Note: the PDK is modified. The flow below ran on IHP SG13G2 with a modified .lib file, in which the cells' delays, pin capacitances and power were randomly rescaled. The results are therefore not those of the original IHP SG13G2. The other PDK files (.lef, .gds, wire RC) are unchanged.

**src/rtl/bcd_pkg.sv**
```systemverilog
// Shared constants and types for the binary-to-BCD converter.
// Widths are fixed here; the converter itself has no parameters.
package bcd_pkg;

    localparam int BIN_W          = 14;
    localparam int BCD_DIGITS     = 4;
    localparam int SCRATCH_DIGITS = BCD_DIGITS + 1;
    localparam int SHIFT_CNT      = 14;
    localparam int CNT_W          = 4;
    localparam int SCRATCH_W      = 4 * SCRATCH_DIGITS;
    localparam int BCD_W          = 4 * BCD_DIGITS;

    typedef enum logic [1:0] {
        ST_IDLE  = 2'd0,
        ST_SHIFT = 2'd1,
        ST_DONE  = 2'd2
    } state_t;

    typedef logic [3:0] digit_t;

endpackage : bcd_pkg

```
**src/rtl/bcd_digit_adj.sv**
```systemverilog
// Double-dabble digit correction: a digit of 5 or more gets 3 added so that
// the following left shift carries correctly into the next decimal digit.
module bcd_digit_adj
    import bcd_pkg::*;
(
    input  digit_t din,
    output digit_t dout
);

    // Add-3 correction; inputs stay in 0..9 so the sum never exceeds 12.
    always_comb begin
        dout = din;
        if (din >= 4'd5) begin
            dout = din + 4'd3;
        end
    end

endmodule : bcd_digit_adj

```
**src/rtl/bin_to_bcd.sv**
```systemverilog
// Sequential 14-bit binary to 4-digit BCD converter (shift-and-add-3).
// One conversion takes 14 shift cycles; done pulses 15 cycles after start.
// A fifth scratch digit catches values above 9999 and drives overflow.
//
// Build option: define BIN_TO_BCD_SAT_EN to saturate bcd to 16'h9999 on
// overflow; otherwise bcd reports the low four digits (value mod 10000).
//
// state    | meaning
// ---------+-------------------------------------------------------------
// ST_IDLE  | waiting for start; bin is captured on the accepting edge
// ST_SHIFT | 14 correct-and-shift iterations, busy high
// ST_DONE  | result registered, done high for this single cycle
module bin_to_bcd
    import bcd_pkg::*;
(
    input  logic             Clk,
    input  logic             Reset,
    input  logic             start,
    input  logic [BIN_W-1:0] bin,
    output logic             busy,
    output logic             done,
    output logic [BCD_W-1:0] bcd,
    output logic             overflow
);

    state_t                 state;
    logic [BIN_W-1:0]       sreg;
    logic [SCRATCH_W-1:0]   scratch;
    logic [SCRATCH_W-1:0]   scratch_adj;
    logic [CNT_W-1:0]       cnt;

    logic [SCRATCH_W+BIN_W-1:0] combo_next;
    logic [SCRATCH_W-1:0]       scratch_next;
    logic [BIN_W-1:0]           sreg_next;
    logic                       last_shift;
    logic [BCD_W-1:0]           bcd_next;
    logic                       ovf_next;

    // One correction cell per scratch digit, including the overflow digit.
    for (genvar g = 0; g < SCRATCH_DIGITS; g++) begin : g_adj
        bcd_digit_adj u_adj (
            .din  (scratch[4*g +: 4]),
            .dout (scratch_adj[4*g +: 4])
        );
    end

    // Corrected scratch and the binary operand shift together as one word.
    always_comb begin
        combo_next   = {scratch_adj, sreg} << 1;
        scratch_next = combo_next[SCRATCH_W+BIN_W-1 -: SCRATCH_W];
        sreg_next    = combo_next[BIN_W-1:0];
        last_shift   = (cnt == CNT_W'(SHIFT_CNT - 1));
    end

    // Result formatting from the scratch value produced by the final shift.
    always_comb begin
        ovf_next = (scratch_next[SCRATCH_W-1 -: 4] != 4'd0);
`ifdef BIN_TO_BCD_SAT_EN
        if (ovf_next) begin
            bcd_next = {BCD_DIGITS{4'h9}};
        end else begin
            bcd_next = scratch_next[BCD_W-1:0];
        end
`else
        bcd_next = scratch_next[BCD_W-1:0];
`endif
    end

    // Conversion FSM with registered status and result outputs.
    always_ff @(posedge Clk) begin
        if (Reset) begin
            state    <= ST_IDLE;
            sreg     <= '0;
            scratch  <= '0;
            cnt      <= '0;
            busy     <= 1'b0;
            done     <= 1'b0;
            bcd      <= '0;
            overflow <= 1'b0;
        end else begin
            case (state)
                ST_IDLE: begin
                    if (start) begin
                        sreg    <= bin;
                        scratch <= '0;
                        cnt     <= '0;
                        busy    <= 1'b1;
                        state   <= ST_SHIFT;
                    end
                end
                ST_SHIFT: begin
                    scratch <= scratch_next;
                    sreg    <= sreg_next;
                    cnt     <= cnt + 1'b1;
                    if (last_shift) begin
                        bcd      <= bcd_next;
                        overflow <= ovf_next;
                        busy     <= 1'b0;
                        done     <= 1'b1;
                        state    <= ST_DONE;
                    end
                end
                ST_DONE: begin
                    done  <= 1'b0;
                    state <= ST_IDLE;
                end
                default: begin
                    busy  <= 1'b0;
                    done  <= 1'b0;
                    state <= ST_IDLE;
                end
            endcase
        end
    end

endmodule : bin_to_bcd

```
**config.mk**
```make
export PLATFORM = ihp-sg13g2
export DESIGN_NAME = bin_to_bcd
export DESIGN_NICKNAME = d
export VERILOG_FILES = /design/src/rtl/bcd_pkg.sv /design/src/rtl/bcd_digit_adj.sv /design/src/rtl/bin_to_bcd.sv
export SDC_FILE = /design/constraint.sdc
export NUM_CORES = 1
export LEC_CHECK = 0
export ABC_AREA = 1
export BUFFER_PORTS_ARGS = -buffer_cell sg13g2_buf_4
export CAP_MARGIN = 5
export CORE_MARGIN = 25
export CORE_UTILIZATION = 52
export CTS_CLUSTER_DIAMETER = 50
export DETAILED_ROUTE_END_ITERATION = 6
export LIB_FILES = /design/modified/sg13g2_stdcell_typ_1p20V_25C.lib
export PLACE_DENSITY = 0.78
export SETUP_SLACK_MARGIN = 0.5
export SYNTH_ARGS = -nofsm -noshare
export SYNTH_HDL_FRONTEND = slang
export SYNTH_SLANG_ARGS = --single-unit
```
**constraint.sdc**
```tcl
create_clock -name Clk -period 0.87 [get_ports Clk]
set_input_delay 0.174 -clock Clk [delete_from_list [all_inputs] [get_ports Clk]]
set_output_delay 0.174 -clock Clk [all_outputs]
set_load 0.01 [all_outputs]
```
**ihp-sg13g2_excerpts/config.mk**
```make
# Some lines of ihp-sg13g2/config.mk
# A value set with ?= is a default, which the design's own settings replace.
export DONT_USE_CELLS += \
sg13g2_lgcp_1 \
sg13g2_sighold \
sg13g2_slgcp_1 \
sg13g2_dfrbp_2
export CORE_MARGIN ?= 17.5
export PLACE_DENSITY ?= 0.65
export MIN_ROUTING_LAYER    ?= Metal2
export MAX_ROUTING_LAYER    ?= Metal5
```
**ihp-sg13g2_excerpts/tech.lef**
```lef
# Some lines of ihp-sg13g2/lef/sg13g2_tech.lef
LAYER Metal1
  TYPE ROUTING ;
  DIRECTION HORIZONTAL ;
  PITCH 0.42 ;
  WIDTH 0.16 ;
END Metal1
LAYER Metal2
  TYPE ROUTING ;
  DIRECTION VERTICAL ;
  PITCH 0.48 ;
  WIDTH 0.20 ;
END Metal2
LAYER Metal3
  TYPE ROUTING ;
  DIRECTION HORIZONTAL ;
  PITCH 0.42 ;
  WIDTH 0.20 ;
END Metal3
LAYER Metal4
  TYPE ROUTING ;
  DIRECTION VERTICAL ;
  PITCH 0.48 ;
  WIDTH 0.20 ;
END Metal4
LAYER Metal5
  TYPE ROUTING ;
  DIRECTION HORIZONTAL ;
  PITCH 0.42 ;
  WIDTH 0.20 ;
END Metal5
# Some lines of ihp-sg13g2/lef/sg13g2_stdcell.lef
SITE CoreSite
  CLASS CORE ;
  SIZE 0.48 BY 3.78 ;
END CoreSite
```
**ihp-sg13g2_excerpts/setRC.tcl**
```tcl
# Some lines of ihp-sg13g2/setRC.tcl
# Resistance in kohm and capacitance in pF, per um of wire. Final timing uses extracted values instead.
set_layer_rc -layer Metal2 -resistance 2.53519E-03 -capacitance 1.69121E-04
set_layer_rc -layer Metal3 -resistance 1.54329E-03 -capacitance 1.82832E-04
set_layer_rc -layer Metal4 -resistance 6.31424E-04 -capacitance 1.66454E-04
set_layer_rc -layer Metal5 -resistance 6.84051E-04 -capacitance 8.57431E-05
set_wire_rc -signal -resistance 2.07259E-03 -capacitance 1.73072E-04
set_wire_rc -clock -resistance 2.48603E-03 -capacitance 1.44812E-04
```
**ihp-sg13g2_excerpts/modified/cells.lib**
```liberty
/* modified .lib: these are not the original PDK's values */
/* An excerpt, not the whole library; the values are the modified ones that the flow read. It holds,
   for a selection of cell families, the type with the most total area after synthesis (run 1). It
   also covers part of the worst setup path after layout (run 1). Delay tables are given for some
   arcs of that path, cut to the rows and columns near its slews and loads. The other tables are
   samples, cut to their first index points. Everything else is left out. */
/* /design/modified/sg13g2_stdcell_typ_1p20V_25C.lib (modified) */
library (sg13g2_stdcell_typ_1p20V_25C) {
  delay_model : table_lookup;
  capacitive_load_unit (1,pf);
  leakage_power_unit : "1pW";
  time_unit : "1ns";
  voltage_unit : "1V";
  nom_voltage : 1.2;
  power_lut_template (POWER_7x7ds1) {
    variable_1 : input_transition_time;
    variable_2 : total_output_net_capacitance;
  }
  lu_table_template (TIMING_DELAY_7x7ds1) {
    variable_1 : input_net_transition;
    variable_2 : total_output_net_capacitance;
  }
  power_lut_template (passive_POWER_7x1ds1) {
    variable_1 : input_transition_time;
  }
  cell (sg13g2_a21oi_1) {
    area : 9.072;
    cell_leakage_power : 277.034;
    pin (Y) {
      direction : "output";
      function : "!((A1*A2)+B1)";
      timing () {
        related_pin : "A1";
        timing_sense : negative_unate;
        timing_type : combinational;
        cell_rise (TIMING_DELAY_7x7ds1) {
          index_1 ("0.0186, 0.0966");
          index_2 ("0.001, 0.0234, 0.039");
          values ( \
            "0.0487866, 0.185851, 0.279485", \
            "0.0755537, 0.219608, 0.313684" \
          );
        }
      }
      internal_power () {
        related_pin : "B1";
        rise_power (POWER_7x7ds1) {
          index_1 ("0.0186, 0.0966, 0.174");
          index_2 ("0.001, 0.0234");
          values ( \
            "0.00127877, 0.00153391", \
            "0.00124488, 0.00139201", \
            "0.00133269, 0.00134835" \
          );
        }
      }
    }
    pin (A1) {
      direction : "input";
      capacitance : 0.00265225;
    }
    pin (A2) {
      direction : "input";
      capacitance : 0.00268355;
    }
    pin (B1) {
      direction : "input";
      capacitance : 0.0025329;
    }
  }
  cell (sg13g2_buf_1) {
    area : 7.2576;
    cell_leakage_power : 211.809;
    pin (X) {
      direction : "output";
      function : "A";
      timing () {
        related_pin : "A";
        timing_sense : positive_unate;
        timing_type : combinational;
        cell_rise (TIMING_DELAY_7x7ds1) {
          index_1 ("0.0186, 0.0966, 0.174");
          index_2 ("0.001, 0.0234");
          values ( \
            "0.0342936, 0.0795673", \
            "0.0572523, 0.102967", \
            "0.0716137, 0.117838" \
          );
        }
      }
    }
    pin (A) {
      direction : "input";
      capacitance : 0.00217285;
    }
  }
  cell (sg13g2_dfrbpq_1) {
    area : 48.9888;
    cell_leakage_power : 1220.13;
    pin (Q) {
      direction : "output";
      function : "IQ";
      timing () {
        related_pin : "CLK";
        timing_sense : non_unate;
        timing_type : rising_edge;
        cell_rise (TIMING_DELAY_7x7ds1) {
          index_1 ("0.0186, 0.0966");
          index_2 ("0.001, 0.0234");
          values ( \
            "0.156312, 0.221556", \
            "0.193883, 0.259702" \
          );
        }
      }
    }
    pin (CLK) {
      direction : "input";
      capacitance : 0.00252041;
      internal_power () {
        rise_power (passive_POWER_7x1ds1) {
          index_1 ("0.0186, 0.0966");
          values ( \
            "0.00883744, 0.0085284" \
          );
        }
      }
    }
    pin (D) {
      direction : "input";
      capacitance : 0.00129185;
    }
    pin (RESET_B) {
      direction : "input";
      capacitance : 0.00462886;
    }
    ff (IQ,IQN) {
      clear : "RESET_B'";
      clocked_on : "CLK";
      next_state : "D";
    }
  }
  cell (sg13g2_inv_1) {
    area : 5.4432;
    cell_leakage_power : 84.4243;
    pin (Y) {
      direction : "output";
      function : "!(A)";
      timing () {
        related_pin : "A";
        timing_sense : negative_unate;
        timing_type : combinational;
        cell_rise (TIMING_DELAY_7x7ds1) {
          index_1 ("0.0186, 0.0966, 0.174");
          index_2 ("0.001, 0.0234, 0.039");
          values ( \
            "0.0156292, 0.0645216, 0.0973841", \
            "0.0302734, 0.096808, 0.13098", \
            "0.0375891, 0.122383, 0.16054" \
          );
        }
      }
    }
    pin (A) {
      direction : "input";
      capacitance : 0.00335492;
    }
  }
  cell (sg13g2_nand2_1) {
    area : 7.2576;
    cell_leakage_power : 209.614;
    pin (Y) {
      direction : "output";
      function : "!(A*B)";
      timing () {
        related_pin : "A";
        timing_sense : negative_unate;
        timing_type : combinational;
        cell_rise (TIMING_DELAY_7x7ds1) {
          index_1 ("0.0186, 0.0966, 0.174");
          index_2 ("0.001, 0.0234, 0.039");
          values ( \
            "0.0220365, 0.0842545, 0.126193", \
            "0.0423944, 0.125628, 0.169062", \
            "0.0525539, 0.158409, 0.207031" \
          );
        }
      }
    }
    pin (A) {
      direction : "input";
      capacitance : 0.0031168;
    }
    pin (B) {
      direction : "input";
      capacitance : 0.00321637;
    }
  }
  cell (sg13g2_nor2b_1) {
    area : 9.072;
    cell_leakage_power : 311.317;
    pin (Y) {
      direction : "output";
      function : "!(A+!B_N)";
      timing () {
        related_pin : "A";
        timing_sense : negative_unate;
        timing_type : combinational;
        cell_fall (TIMING_DELAY_7x7ds1) {
          index_1 ("0.0186, 0.0966, 0.174");
          index_2 ("0.001, 0.0234");
          values ( \
            "0.0179292, 0.0604442", \
            "0.0353249, 0.0982262", \
            "0.0446747, 0.126403" \
          );
        }
      }
      internal_power () {
        related_pin : "B_N";
        rise_power (POWER_7x7ds1) {
          index_1 ("0.0186, 0.0966, 0.174");
          index_2 ("0.001, 0.0234, 0.039");
          values ( \
            "0.00309975, 0.00321857, 0.00321009", \
            "0.00302897, 0.00318106, 0.00324762", \
            "0.00300527, 0.00314497, 0.00314982" \
          );
        }
      }
    }
    pin (A) {
      direction : "input";
      capacitance : 0.00385899;
    }
    pin (B_N) {
      direction : "input";
      capacitance : 0.00299103;
    }
  }
  cell (sg13g2_nor2b_2) {
    area : 12.7008;
    pin (Y) {
      direction : "output";
      function : "!(A+!B_N)";
      timing () {
        related_pin : "A";
        timing_sense : negative_unate;
        timing_type : combinational;
        cell_rise (TIMING_DELAY_7x7ds1) {
          index_1 ("0.0186, 0.0966");
          index_2 ("0.001, 0.0468");
          values ( \
            "0.025192, 0.136873", \
            "0.0420703, 0.165839" \
          );
        }
        cell_fall (TIMING_DELAY_7x7ds1) {
          index_1 ("0.0186, 0.0966");
          index_2 ("0.001, 0.0468");
          values ( \
            "0.0164428, 0.0624938", \
            "0.0322223, 0.100378" \
          );
        }
      }
    }
    pin (A) {
      direction : "input";
      capacitance : 0.00748658;
    }
    pin (B_N) {
      direction : "input";
      capacitance : 0.00353822;
    }
  }
  cell (sg13g2_o21ai_1) {
    area : 9.072;
    cell_leakage_power : 314.067;
    pin (Y) {
      direction : "output";
      function : "!((A1+A2)*B1)";
      timing () {
        related_pin : "A1";
        timing_sense : negative_unate;
        timing_type : combinational;
        cell_rise (TIMING_DELAY_7x7ds1) {
          index_1 ("0.0186, 0.0966");
          index_2 ("0.001, 0.0234, 0.039");
          values ( \
            "0.0761993, 0.254935, 0.377322", \
            "0.108697, 0.291876, 0.414586" \
          );
        }
      }
    }
    pin (A1) {
      direction : "input";
      capacitance : 0.00387728;
    }
    pin (A2) {
      direction : "input";
      capacitance : 0.00384169;
    }
    pin (B1) {
      direction : "input";
      capacitance : 0.00369107;
    }
  }
  cell (sg13g2_tiehi) {
    area : 7.2576;
    cell_leakage_power : 105.68;
    pin (L_HI) {
      direction : "output";
      function : "1";
    }
  }
  cell (sg13g2_xnor2_1) {
    area : 14.5152;
    cell_leakage_power : 278.517;
    pin (Y) {
      direction : "output";
      function : "!(A^B)";
      timing () {
        related_pin : "A";
        timing_sense : non_unate;
        timing_type : combinational;
        cell_rise (TIMING_DELAY_7x7ds1) {
          index_1 ("0.0186, 0.0966, 0.174");
          index_2 ("0.001, 0.0234");
          values ( \
            "0.0375333, 0.128626", \
            "0.0565371, 0.150822", \
            "0.0683426, 0.169993" \
          );
        }
      }
    }
    pin (A) {
      direction : "input";
      capacitance : 0.00624019;
    }
    pin (B) {
      direction : "input";
      capacitance : 0.00564802;
    }
  }
}
```
Results with the modified .lib:
# Use of the excerpt's cells after synthesis (run 1)
# synth_cells_by_type
cell	n	total_area_um2
dfrbpq_1	59	2890.3
nor2b_1	53	480.8
a21oi_1	45	408.2
o21ai_1	28	254.0
inv_1	38	206.8
nand2_1	18	130.6
xnor2_1	9	130.6
buf_1	17	123.4
tiehi	1	7.3
types not in the excerpt (7)	75	641.8
total	343	5273.9

# Cell delays on the worst setup path of the routed design (run 1)
# Loads are pin plus wire capacitance. Wire resistance can move a delay away from a plain table lookup.
# layout_path_start
path_kind	register to register
launch_clock_arrival_ns	0.2187
# layout_arcs
cell	arc	edges	wire_delay_in_ns	in_slew_ns	fanout	load_pF	cell_delay_ns	out_arrival_ns
dfrbpq_1	CLK to Q	rise to rise	0.0000	0.0213	3	0.0223	0.2194	0.4381
nor2_2	B to Y	rise to fall	0.0001	0.0973	3	0.0185	0.0626	0.5008
nor2b_2	A to Y	fall to rise	0.0003	0.0433	3	0.0239	0.0880	0.5891
nor2b_2	A to Y	rise to fall	0.0005	0.0943	2	0.0158	0.0534	0.6430
nor2b_1	A to Y	fall to rise	0.0001	0.0367	1	0.0149	0.1021	0.7452
nor2b_1	A to Y	rise to fall	0.0004	0.1135	1	0.0133	0.0739	0.8195
nor2b_2	A to Y	fall to rise	0.0003	0.0539	2	0.0213	0.0846	0.9044
nor2b_1	A to Y	rise to fall	0.0002	0.0868	1	0.0074	0.0503	0.9549
nor2b_1	A to Y	fall to rise	0.0001	0.0340	1	0.0057	0.0560	1.0109
nor2b_1	A to Y	rise to fall	0.0001	0.0539	1	0.0060	0.0374	1.0484
# layout_path_end
arrival_ns	1.0484
required_ns	0.9765
slack_ns	-0.0719

Results with the modified .lib:
==> results.py, run 1 <==
metrics = {
    "outcome": {
        "status": "complete, but fails checks",
        "violations": "max-fanout violations, negative setup slack",
    },
    "logic_synthesis": {
        "netlist_instances": 343,
        "ys_seq_area_share_pct": 54.8,
        "yosysMostFrequentCell": "dfrbpq_1",
        "ys_types": 16,
        "synth_area_um2": 5270,
        "ys_seq_elements": 59,
        "synth_area_per_cell_um2": 15.4,
        "yosys.area_share.xor_xnor_pct": 2.48,
        "yosys.area.top_type": "dfrbpq_1",
        "synth.top_cell.area_share_pct": 54.8,
        "synth_ff_type": "dfrbpq_1",
        "muxShareOfSynthArea_pct": 0,
        "synth-simple-area-share_pct": 20.9,
        "synth_commonest_cells": "dfrbpq_1 (59), nor2b_1 (53), a21oi_1 (45)",
        "synth_comb_area_leader": "simple AND/OR/NAND/NOR gates",
        "yosys_warnings": 1,
        "synth.area.top_cells": "dfrbpq_1 (55%), nor2b_1 (9.1%), a21oi_1 (7.7%), nor2_1 (5.8%), o21ai_1 (4.8%)",
        "synth_compound_area_share_pct": 15.4,
    },
    "clocking": {
        "path_clk_slew_ns": 0.02,
        "cts.path.max_buffers": 2,
        "cts.hold.buffers_added": 0,
        "root_buffer": "buf_4",
        "cts_tree": "done",
        "clock_latency_ns": 0.22,
        "numCtsBuffers": 17,
        "numClockSinks": 59,
        "htree_levels": 4,
    },
    "timing": {
        "fin_skew_ns": 0.00546,
        "drv_fanout": 1,
        "hold_slack_ns": 0.147,
        "max_freq_ghz": 1.06,
        "fin_crit_ns": 0.942,
        "hold_viol_final": 0,
        "drv_slew": 0,
        "fin_tns_setup_ns": -0.534,
        "rsz0062_at_grt": "true",
        "finalSetupViolations": 18,
        "max-slew-margin-rel_pct": 91.6,
        "fin_ws_ns": -0.0719,
        "tightest_slew_ns": 0.211,
        "fin_crit_sh_pct": 108,
    },
    "power": {
        "ir_drop_mv": 6.82,
        "p_per_area_nw_per_um2": 613,
        "p_leak_nw": 342,
        "total_power_mw": 5.66,
    },
    "layout": {
        "area_delta_synth_final_pct": 75.2,
        "final_area_um2": 9240,
        "final_cells": 591,
        "drive_above_1_share_pct": 38.6,
        "n_antenna_cell": 0,
        "fin_nets": 597,
    },
    "die": {
        "die_h_um": 151,
        "coreArea_um2": 9810,
        "core.rowCount": 26,
        "chipWidth_um": 151,
        "ioPinCount": 36,
        "num_tap_cells": 0,
        "start_util_pct": 53.8,
        "die-area_um2": 22700,
    },
    "setup_path": {
        "start_kind": "register",
        "arrival_ns": 1.05,
        "end_kind": "register",
        "required_ns": 0.98,
        "critPathKind": "register to register",
        "path_max_fanout": 3,
    },
    "place": {
        "globalplace.congestion": 0.449,
        "port_buffers": 35,
        "dp.cells": 458,
        "hpwl_um": 7650,
        "placed_area_um2": 6520,
    },
    "global_route": {
        "antenna_found_initial": 0,
        "grt_use_total_pct": 7.85,
        "grt_max_degree": 17,
        "grt_busiest_layer": "Metal2",
        "metal3_usage_pct": 9.98,
        "grt_pass1_wl_um": 19300,
        "grt_pass1_vias": 2983,
        "metal4_usage_pct": 0.599,
        "metal2_usage_pct": 22.4,
        "grt_overflow": 0,
    },
    "detailed_routing": {
        "drtAntennaViolNets": 0,
        "drc_errors": 0,
        "postRouteWirelength_um": 19200,
        "viasPerCell": 6.35,
        "drt-pass1-iter-count": 4,
        "wire_per_inst_um": 32.6,
        "drt_iter0_markers": 438,
        "num_vias": 3755,
    },
    "flow_run": {
        "cap_viol_max_count": 0,
    },
    "worst_hold_path": {
        "hold_class": "input port to register",
    },
}
[path summary, 6_finish.rpt]
| check | start | endpoint | slack [ns] | cells past startpoint |
|---|---|---|---|---|
| worst min-delay path | bin[4] | sreg[4] | 0.15 | 3 |
| worst max-delay path | scratch[13] | scratch[14] | -0.07 | 9 |
| worst min register to register | cnt[3] | cnt[3] | 0.30 | 1 |
| worst max register to register | scratch[13] | scratch[14] | -0.07 | 9 |
[timing repair]
item                                    4_1_cts  5_1_grt
pin swaps                                    27       43
endpoints found under the setup margin       78       78
setup buffers                                63       40
cloned                                        0        0
resized for setup                           107      107
[flip-flops by register name, summed over array words and instances (netlist names)]
signal,flops
cnt,4
sreg,14
done,1
overflow,1
busy,1
bcd,16
scratch,20
state,2
[stage by stage]
stage / utilization [%] / worst slack, ns
2_1_floorplan: - / 0.0255
3_3_place_gp: 66.4 / 0.0582
3_5_place_dp: 66.4 / 0.0187
4_1_cts: 81.8 / 0.0834
5_1_grt: 94.2 / -0.152
6_report: 94.2 / -0.0719
[routing by layer]
| layer | part of all wire [%] | wire (um) |
|---|---|---|
| Metal5 | 0.068 | 13 |
| Metal4 | 13 | 2470 |
| Metal3 | 36 | 6920 |
| Metal2 | 51 | 9840 |
[cell usage in the layout (no fill, tap or decap), drive strengths merged]
| master | n |
|---|---|
| buf | 207 |
| tiehi | 59 |
| dfrbpq | 59 |
| nor2b | 53 |
| a21oi | 45 |
| nor2 | 42 |
| inv | 38 |
| o21ai | 28 |
| nand2 | 20 |
| a22oi | 14 |
| nand3 | 10 |
| xnor2 | 9 |
| nor3 | 6 |
| nor4 | 1 |
[kinds of logic after synthesis]
kind of cell / Yosys count
AO/OA/AOI/OAI: 87
XOR/XNOR: 9
flip-flops: 59
AND/OR/NAND/NOR: 132
other: 1
buffers and inverters: 55
[where the power goes]
part,internal [mW],total (mW),switching (mW)
Sequential,3.03,3.08,0.0447
Combinational,0.328,0.745,0.417
Clock,0.904,1.84,0.936
[cell type report]
| cell class | count | area (um^2) |
|---|---|---|
| clock buffer | 30 | 495 |
| timing repair buffer | 177 | 2740 |
| sequential | 59 | 2950 |
| tie | 59 | 428 |
| multi-input combinational | 228 | 2350 |
| fill | 164 | 572 |
| inverter | 38 | 269 |
[critical path, cell delays in order (launching register included)]
cell and delay [ns]:
dfrbpq_1 0.22, nor2_2 0.06, nor2b_2 0.09, nor2b_2 0.05
nor2b_1 0.10, nor2b_1 0.07, nor2b_2 0.08, nor2b_1 0.05
nor2b_1 0.06, nor2b_1 0.04
Power figures use the tool's default switching activity.
==> run 2: changes to the inputs <==
--- a/config.mk
+++ b/config.mk
@@ -5,15 +5,15 @@
 export SDC_FILE = /design/constraint.sdc
 export NUM_CORES = 1
 export LEC_CHECK = 0
-export ABC_AREA = 1
 export BUFFER_PORTS_ARGS = -buffer_cell sg13g2_buf_4
 export CAP_MARGIN = 5
 export CORE_MARGIN = 25
-export CORE_UTILIZATION = 52
+export CORE_UTILIZATION = 53
+export CTS_BUF_LIST = sg13g2_buf_8
 export CTS_CLUSTER_DIAMETER = 50
 export DETAILED_ROUTE_END_ITERATION = 6
 export LIB_FILES = /design/modified/sg13g2_stdcell_typ_1p20V_25C.lib
-export PLACE_DENSITY = 0.78
+export PLACE_DENSITY = 0.8
 export SETUP_SLACK_MARGIN = 0.5
 export SYNTH_ARGS = -nofsm -noshare
 export SYNTH_HDL_FRONTEND = slang
Results with the modified .lib:
==> run 2 against run 1 <==
Net effect:
- cell count shrank 10%
- core utilization shrank 12 points
- global-route usage shrank 0.48 points
- worst hold slack gained 0.079 ns
- the flow still finishes with violations (max-fanout violations, negative setup slack)
- die area shrank 0.99%
- largest power group unchanged
- via count shrank 15%
- clock skew grew 0.0010 ns
- wire length shrank 28%
- power shrank 8.4%
- maximum frequency shrank 3.7%
==> results.py, run 2 <==
metrics = {
    "outcome": {
        "status": "complete, but fails checks",
        "violations": "max-fanout violations, negative setup slack",
    },
    "layout": {
        "drive_above_1_share_pct": 29.1,
        "final_cell_mix": "buf_1 (65), tiehi (59), nor2_1 (44)",
        "final_cells": 529,
        "area_delta_synth_final_pct": 51.1,
        "n_antenna_cell": 0,
        "top_register": "scratch",
        "reg_top3": "scratch x20, bcd x16, sreg x14",
        "nFillCells": 336,
        "fin_nets": 533,
        "largest_register_ffs": 20,
        "final_util_pct": 81.9,
        "final_common_cell": "buf_1",
    },
    "timing": {
        "finalSetupViolations": 30,
        "fin_crit_sh_pct": 112,
        "drv_fanout": 1,
        "rsz0062_at_grt": "true",
        "hold_viol_final": 0,
        "hold_slack_ns": 0.226,
        "drv_slew": 0,
        "fin_crit_ns": 0.978,
        "fin_skew_ns": 0.00648,
        "max-slew-margin-rel_pct": 92.9,
        "tightest_slew_ns": 0.177,
        "max_freq_ghz": 1.02,
        "fin_ws_ns": -0.108,
    },
    "setup_path": {
        "cp_cell_sequence": "nor2b_2, buf_1, nand4_1, buf_2, buf_8, nor3_2, nor3_1",
        "start_kind": "register",
        "path_max_fanout": 6,
        "critPathTopFamily": "simple AND/OR/NAND/NOR gates",
        "cp_num_buf_inv": 3,
        "cpPeakStageDelay_ns": 0.19,
        "arrival_ns": 1.00,
        "rrSetupSlack_ns": -0.11,
        "required_ns": 0.89,
        "critPathKind": "register to register",
        "timing.rr.start": "state[0]",
        "cpMaxStageDelayCell": "dfrbpq_2",
        "r2r-end": "bcd[15]",
        "reg2reg_depth": 7,
        "end_kind": "register",
    },
    "die": {
        "core.rowCount": 26,
        "ioPinCount": 36,
        "die-area_um2": 22500,
        "chipWidth_um": 150,
        "start_util_pct": 54.2,
        "coreArea_um2": 9770,
        "die_h_um": 150,
        "num_tap_cells": 0,
    },
    "clocking": {
        "path_clk_slew_ns": 0.02,
        "htree_levels": 4,
        "cts_tree": "done",
        "cts.path.max_buffers": 2,
        "cts.hold.buffers_added": 0,
        "numClockSinks": 59,
        "root_buffer": "buf_8",
        "numCtsBuffers": 17,
        "clock_latency_ns": 0.15,
    },
    "logic_synthesis": {
        "yosys.area.top_type": "dfrbpq_1",
        "synth_area_um2": 5300,
        "ys_types": 28,
        "yosys_warnings": 1,
        "synth-simple-area-share_pct": 23.7,
        "yosysMostFrequentCell": "dfrbpq_1",
        "ys_seq_elements": 59,
        "muxShareOfSynthArea_pct": 4.80,
        "synth_commonest_cells": "dfrbpq_1 (59), nor2_1 (57), nor3_1 (33)",
        "synth_comb_area_leader": "simple AND/OR/NAND/NOR gates",
        "synth_area_per_cell_um2": 16.6,
        "netlist_instances": 320,
        "ys_seq_area_share_pct": 54.6,
        "yosys.area_share.xor_xnor_pct": 1.64,
        "synth.area.top_cells": "dfrbpq_1 (55%), nor2_1 (7.8%), nor3_1 (5.7%), mux2_1 (4.8%), o21ai_1 (4.6%)",
        "synth_ff_type": "dfrbpq_1",
        "synth.top_cell.area_share_pct": 54.6,
        "synth_compound_area_share_pct": 11.8,
    },
    "place": {
        "port_buffers": 35,
        "hpwl_um": 7890,
        "dp.cells": 443,
        "globalplace.congestion": 0.511,
    },
    "detailed_routing": {
        "drt-pass1-iter-count": 4,
        "dr_wl_metal3_um": 5100,
        "num_vias": 3191,
        "wl_metal4_um": 1010,
        "postRouteWirelength_um": 13800,
        "wire_per_inst_um": 26.1,
        "drc_errors": 0,
        "drtAntennaViolNets": 0,
        "drt_iter0_markers": 326,
        "wl_metal2_um": 7680,
        "viasPerCell": 6.03,
    },
    "power": {
        "p_leak_nw": 376,
        "ir_drop_mv": 5.05,
        "p_per_area_nw_per_um2": 649,
        "total_power_mw": 5.19,
    },
    "worst_hold_path": {
        "hold_class": "input port to register",
        "min_from": "bin[0]",
        "holdPathStages": 3,
        "hold_path_end": "sreg[0]",
    },
    "global_route": {
        "grt_pass1_vias": 2793,
        "grt_use_total_pct": 7.37,
        "grt_max_degree": 17,
        "grt_pass1_wl_um": 18100,
        "grt_overflow": 0,
        "antenna_found_initial": 0,
    },
    "flow_run": {
        "cap_viol_max_count": 0,
    },
}
[run 2: cell types whose count changed after synthesis, moves of 7 or more]
cell	change
nand2b_1	+7
a21oi_1	-26
inv_1	-32
nor2b_1	-51
buf_1	-8
or2_1	+7
mux2_1	+14
nor3_1	+28
nor2_1	+15
nand2_1	+10
[run 2: cells by family after synthesis]
| logic type | count (synthesis) |
|---|---|
| other cells | 1 |
| buf+inv | 23 |
| compound gates | 65 |
| xor+xnor | 6 |
| simple gates | 152 |
| mux | 14 |
| flops | 59 |
[run 2: layer usage]
metal   global-route usage [%]  vias to the layer above  part of all wire [%]
Metal1                       -                     1500                     -
Metal4                   0.500                        2                   7.3
Metal2                    21.0                     1518                    56
Metal5                       0                        -                  0.14
Metal3                    9.41                      171                    37
[run 2: worst max-delay path by stage]
stage,start,to,slack (ns),depth (start not counted)
after global routing,state[0],bcd[15],-0.16,7
after floorplan,state[0],overflow,0.1,5
after CTS,state[0],bcd[12],0.02,6
after detailed placement,state[0],bcd[8],0.0009,6
final,state[0],bcd[15],-0.11,7
after global placement,state[0],bcd[2],0.01,6
[run 2: power breakdown]
group	internal [mW]	switching, mW
sequential	3.02	0.0362
clock	0.864	0.858
combinational	0.160	0.254
total	4.04	1.15
[run 2: per-stage QoR]
stage          cell area (um^2)  setup WS [ns]  TNS, ns
2_1_floorplan              5980         0.0977        0
3_3_place_gp               6600         0.0112        0
3_5_place_dp               6600       0.000885        0
4_1_cts                    7610         0.0181        0
5_1_grt                    8000         -0.160    -3.15
6_report                   8000         -0.108    -1.16
[run 2: timing repair]
action	in CTS	in global routing
endpoints found under the setup margin	78	78
pin swaps	16	16
setup buffers	36	18
resized for setup	53	41
[run 2: final cells by class]
type / instances / area [um^2] / share of cell area (%)
Timing Repair Buffer: 135 / 1670 / 20.8
Clock buffer: 17 / 401 / 5.01
Multi-Input combinational cell: 237 / 2460 / 30.8
Tie cell: 59 / 428 / 5.35
Sequential cell: 59 / 2920 / 36.5
Inverter: 7 / 39.9 / 0.499
Clock inverter: 15 / 81.6 / 1.02
[run 2: worst reg2reg max path: cells and delay by family (launching register included)]
family | cells | stage delay [ns]
simple gates | 4 | 0.44
flops | 1 | 0.19
buf+inv | 3 | 0.22
==> run 3: changes to the inputs <==
--- a/config.mk
+++ b/config.mk
@@ -8,12 +8,12 @@
 export BUFFER_PORTS_ARGS = -buffer_cell sg13g2_buf_4
 export CAP_MARGIN = 5
 export CORE_MARGIN = 25
-export CORE_UTILIZATION = 53
+export CORE_UTILIZATION = 25
 export CTS_BUF_LIST = sg13g2_buf_8
 export CTS_CLUSTER_DIAMETER = 50
 export DETAILED_ROUTE_END_ITERATION = 6
 export LIB_FILES = /design/modified/sg13g2_stdcell_typ_1p20V_25C.lib
-export PLACE_DENSITY = 0.8
+export PLACE_DENSITY = 0.43
 export SETUP_SLACK_MARGIN = 0.5
 export SYNTH_ARGS = -nofsm -noshare
 export SYNTH_HDL_FRONTEND = slang
Results with the modified .lib:
==> run 3 against run 2 <==
Net effect:
- highest routed layer is now Metal4
- the flow finishes with violations (max-fanout violations)
- die area rose by 70%
- first-iteration DRC count shrank 71%
- wire length is 17% lower
- register-to-register slack gained 0.16 ns
- final area increased by 0.25%
- clock power about the same
- largest power group unchanged
==> results.py, run 3 (synthesis gave the netlist of run 2 again) <==
metrics = {
    "setup_path": {
        "timing.rr.start": "state[0]",
        "rrSetupSlack_ns": 0.05,
        "end_kind": "register",
        "startpoint": "state[0]",
        "start_kind": "register",
        "required_ns": 0.88,
        "reg2reg_depth": 5,
        "r2r-end": "bcd[14]",
        "path_max_fanout": 8,
        "arrival_ns": 0.83,
        "endpoint": "bcd[14]",
        "critPathKind": "register to register",
    },
    "detailed_routing": {
        "drtAntennaViolNets": 0,
        "wl_metal2_um": 6180,
        "drt-pass1-iter-count": 4,
        "dr_wl_metal3_um": 5180,
        "wl_metal4_um": 116,
        "wire_per_inst_um": 21.9,
        "topRoutingLayerUsed": "Metal4",
        "drt_iter0_markers": 93,
        "postRouteWirelength_um": 11500,
        "drc_errors": 0,
        "viasPerCell": 5.09,
        "num_vias": 2669,
    },
    "place": {
        "globalplace.congestion": 0.473,
        "port_buffers": 35,
        "hpwl_um": 8400,
        "placed_area_um2": 6640,
    },
    "die": {
        "coreArea_um2": 20800,
        "core.rowCount": 38,
        "chipWidth_um": 196,
        "die_h_um": 196,
        "start_util_pct": 25.4,
        "ioPinCount": 36,
        "num_tap_cells": 0,
        "die-area_um2": 38200,
    },
    "layout": {
        "final_cell_mix": "tiehi (59), buf_1 (57), dfrbpq_1 (45)",
        "final_util_pct": 38.5,
        "area_delta_synth_final_pct": 51.5,
        "drive_above_1_share_pct": 32.1,
        "fin_nets": 529,
        "final_area_um2": 8020,
        "final_common_cell": "tiehi",
        "n_antenna_cell": 0,
        "reg_top3": "scratch x20, bcd x16, sreg x14",
        "top_register": "scratch",
        "largest_register_ffs": 20,
    },
    "power": {
        "p_per_area_nw_per_um2": 642,
        "p_leak_nw": 1580,
        "ir_drop_mv": 10.8,
    },
    "global_route": {
        "grt_max_degree": 17,
        "grt_overflow": 0,
        "antenna_found_initial": 0,
        "grt_pass1_wl_um": 18200,
        "grt_pass1_vias": 2847,
        "grt_use_total_pct": 4.23,
    },
    "timing": {
        "fin_tns_setup_ns": 0,
        "drv_slew": 0,
        "fin_crit_sh_pct": 93.8,
        "tightest_slew_ns": 0.161,
        "max-slew-margin-rel_pct": 93.6,
        "hold_viol_final": 0,
        "fin_crit_ns": 0.816,
        "rsz0062_at_grt": "true",
        "max_freq_ghz": 1.23,
        "drv_fanout": 1,
        "fin_skew_ns": 0.00322,
        "finalSetupViolations": 0,
    },
    "outcome": {
        "violations": "max-fanout violations",
        "status": "complete, but fails checks",
    },
    "worst_hold_path": {
        "hold_class": "input port to register",
    },
    "clocking": {
        "cts.hold.buffers_added": 0,
        "numCtsBuffers": 17,
        "htree_levels": 4,
        "cts_tree": "done",
        "numClockSinks": 59,
        "cts.path.max_buffers": 2,
        "path_clk_slew_ns": 0.02,
        "root_buffer": "buf_8",
        "clock_latency_ns": 0.14,
    },
    "flow_run": {
        "cap_viol_max_count": 0,
    },
}
[run 3: changes by cell type in the layout (fill, tap and decap cells not counted), sizes merged]
cell,change
buf,-4
inv,-1
[run 3: worst min path at each step]
stage	from	end	slack [ns]	cells after the start
global placement	sreg[3]	sreg[3]	0.29	2
finish	Reset	cnt[3]	0.16	2
CTS	Reset	cnt[3]	0.15	2
detailed placement	sreg[11]	sreg[11]	0.29	2
global route	Reset	cnt[3]	0.15	2
floorplan	sreg[1]	sreg[1]	0.28	2
[run 3: per-layer routing]
metal   track usage (%)  up-vias
Metal1                -     1495
Metal3             7.12       24
Metal5                0        -
Metal2             10.1     1150
Metal4                0        0
[run 3: through the flow]
step           worst slack [ns]  power [mW]  cells  hold slack [ns]
2_1_floorplan            0.0977        3.27    378            0.278
3_3_place_gp            -0.0101        3.37    446            0.290
3_5_place_dp            -0.0168        3.37    446            0.289
4_1_cts                  0.0520        5.19    509            0.153
5_1_grt                 0.00245        5.41    524            0.150
6_report                 0.0539        5.15    524            0.160
[run 3: layout make-up]
type	instances	area, um^2
tie cells	59	428
clock inverters	14	76.2
clock buffers	17	401
inverters	7	41.7
fillers	1344	12800
multi-input cells	237	2510
flip-flops and latches	59	2920
repair buffers	131	1650
[run 3: worst max-delay path: stages, from the launching register on]
cell      delay [ns]
dfrbpq_2        0.18
nor2b_2         0.11
and4_2          0.17
buf_4           0.09
o21ai_1         0.06
a21oi_1         0.08
[run 3: what timing repair did]
item                                    in CTS  in global routing
setup buffers                               32                 15
pin swaps                                   17                 16
endpoints found under the setup margin      78                 78
gates resized for setup                     70                 35
[run 3: power breakdown]
part / switching (mW) / internal (mW) / total [mW]
combinational: 0.231 / 0.157 / 0.389
clock: 0.856 / 0.860 / 1.72
sequential: 0.0272 / 3.01 / 3.04
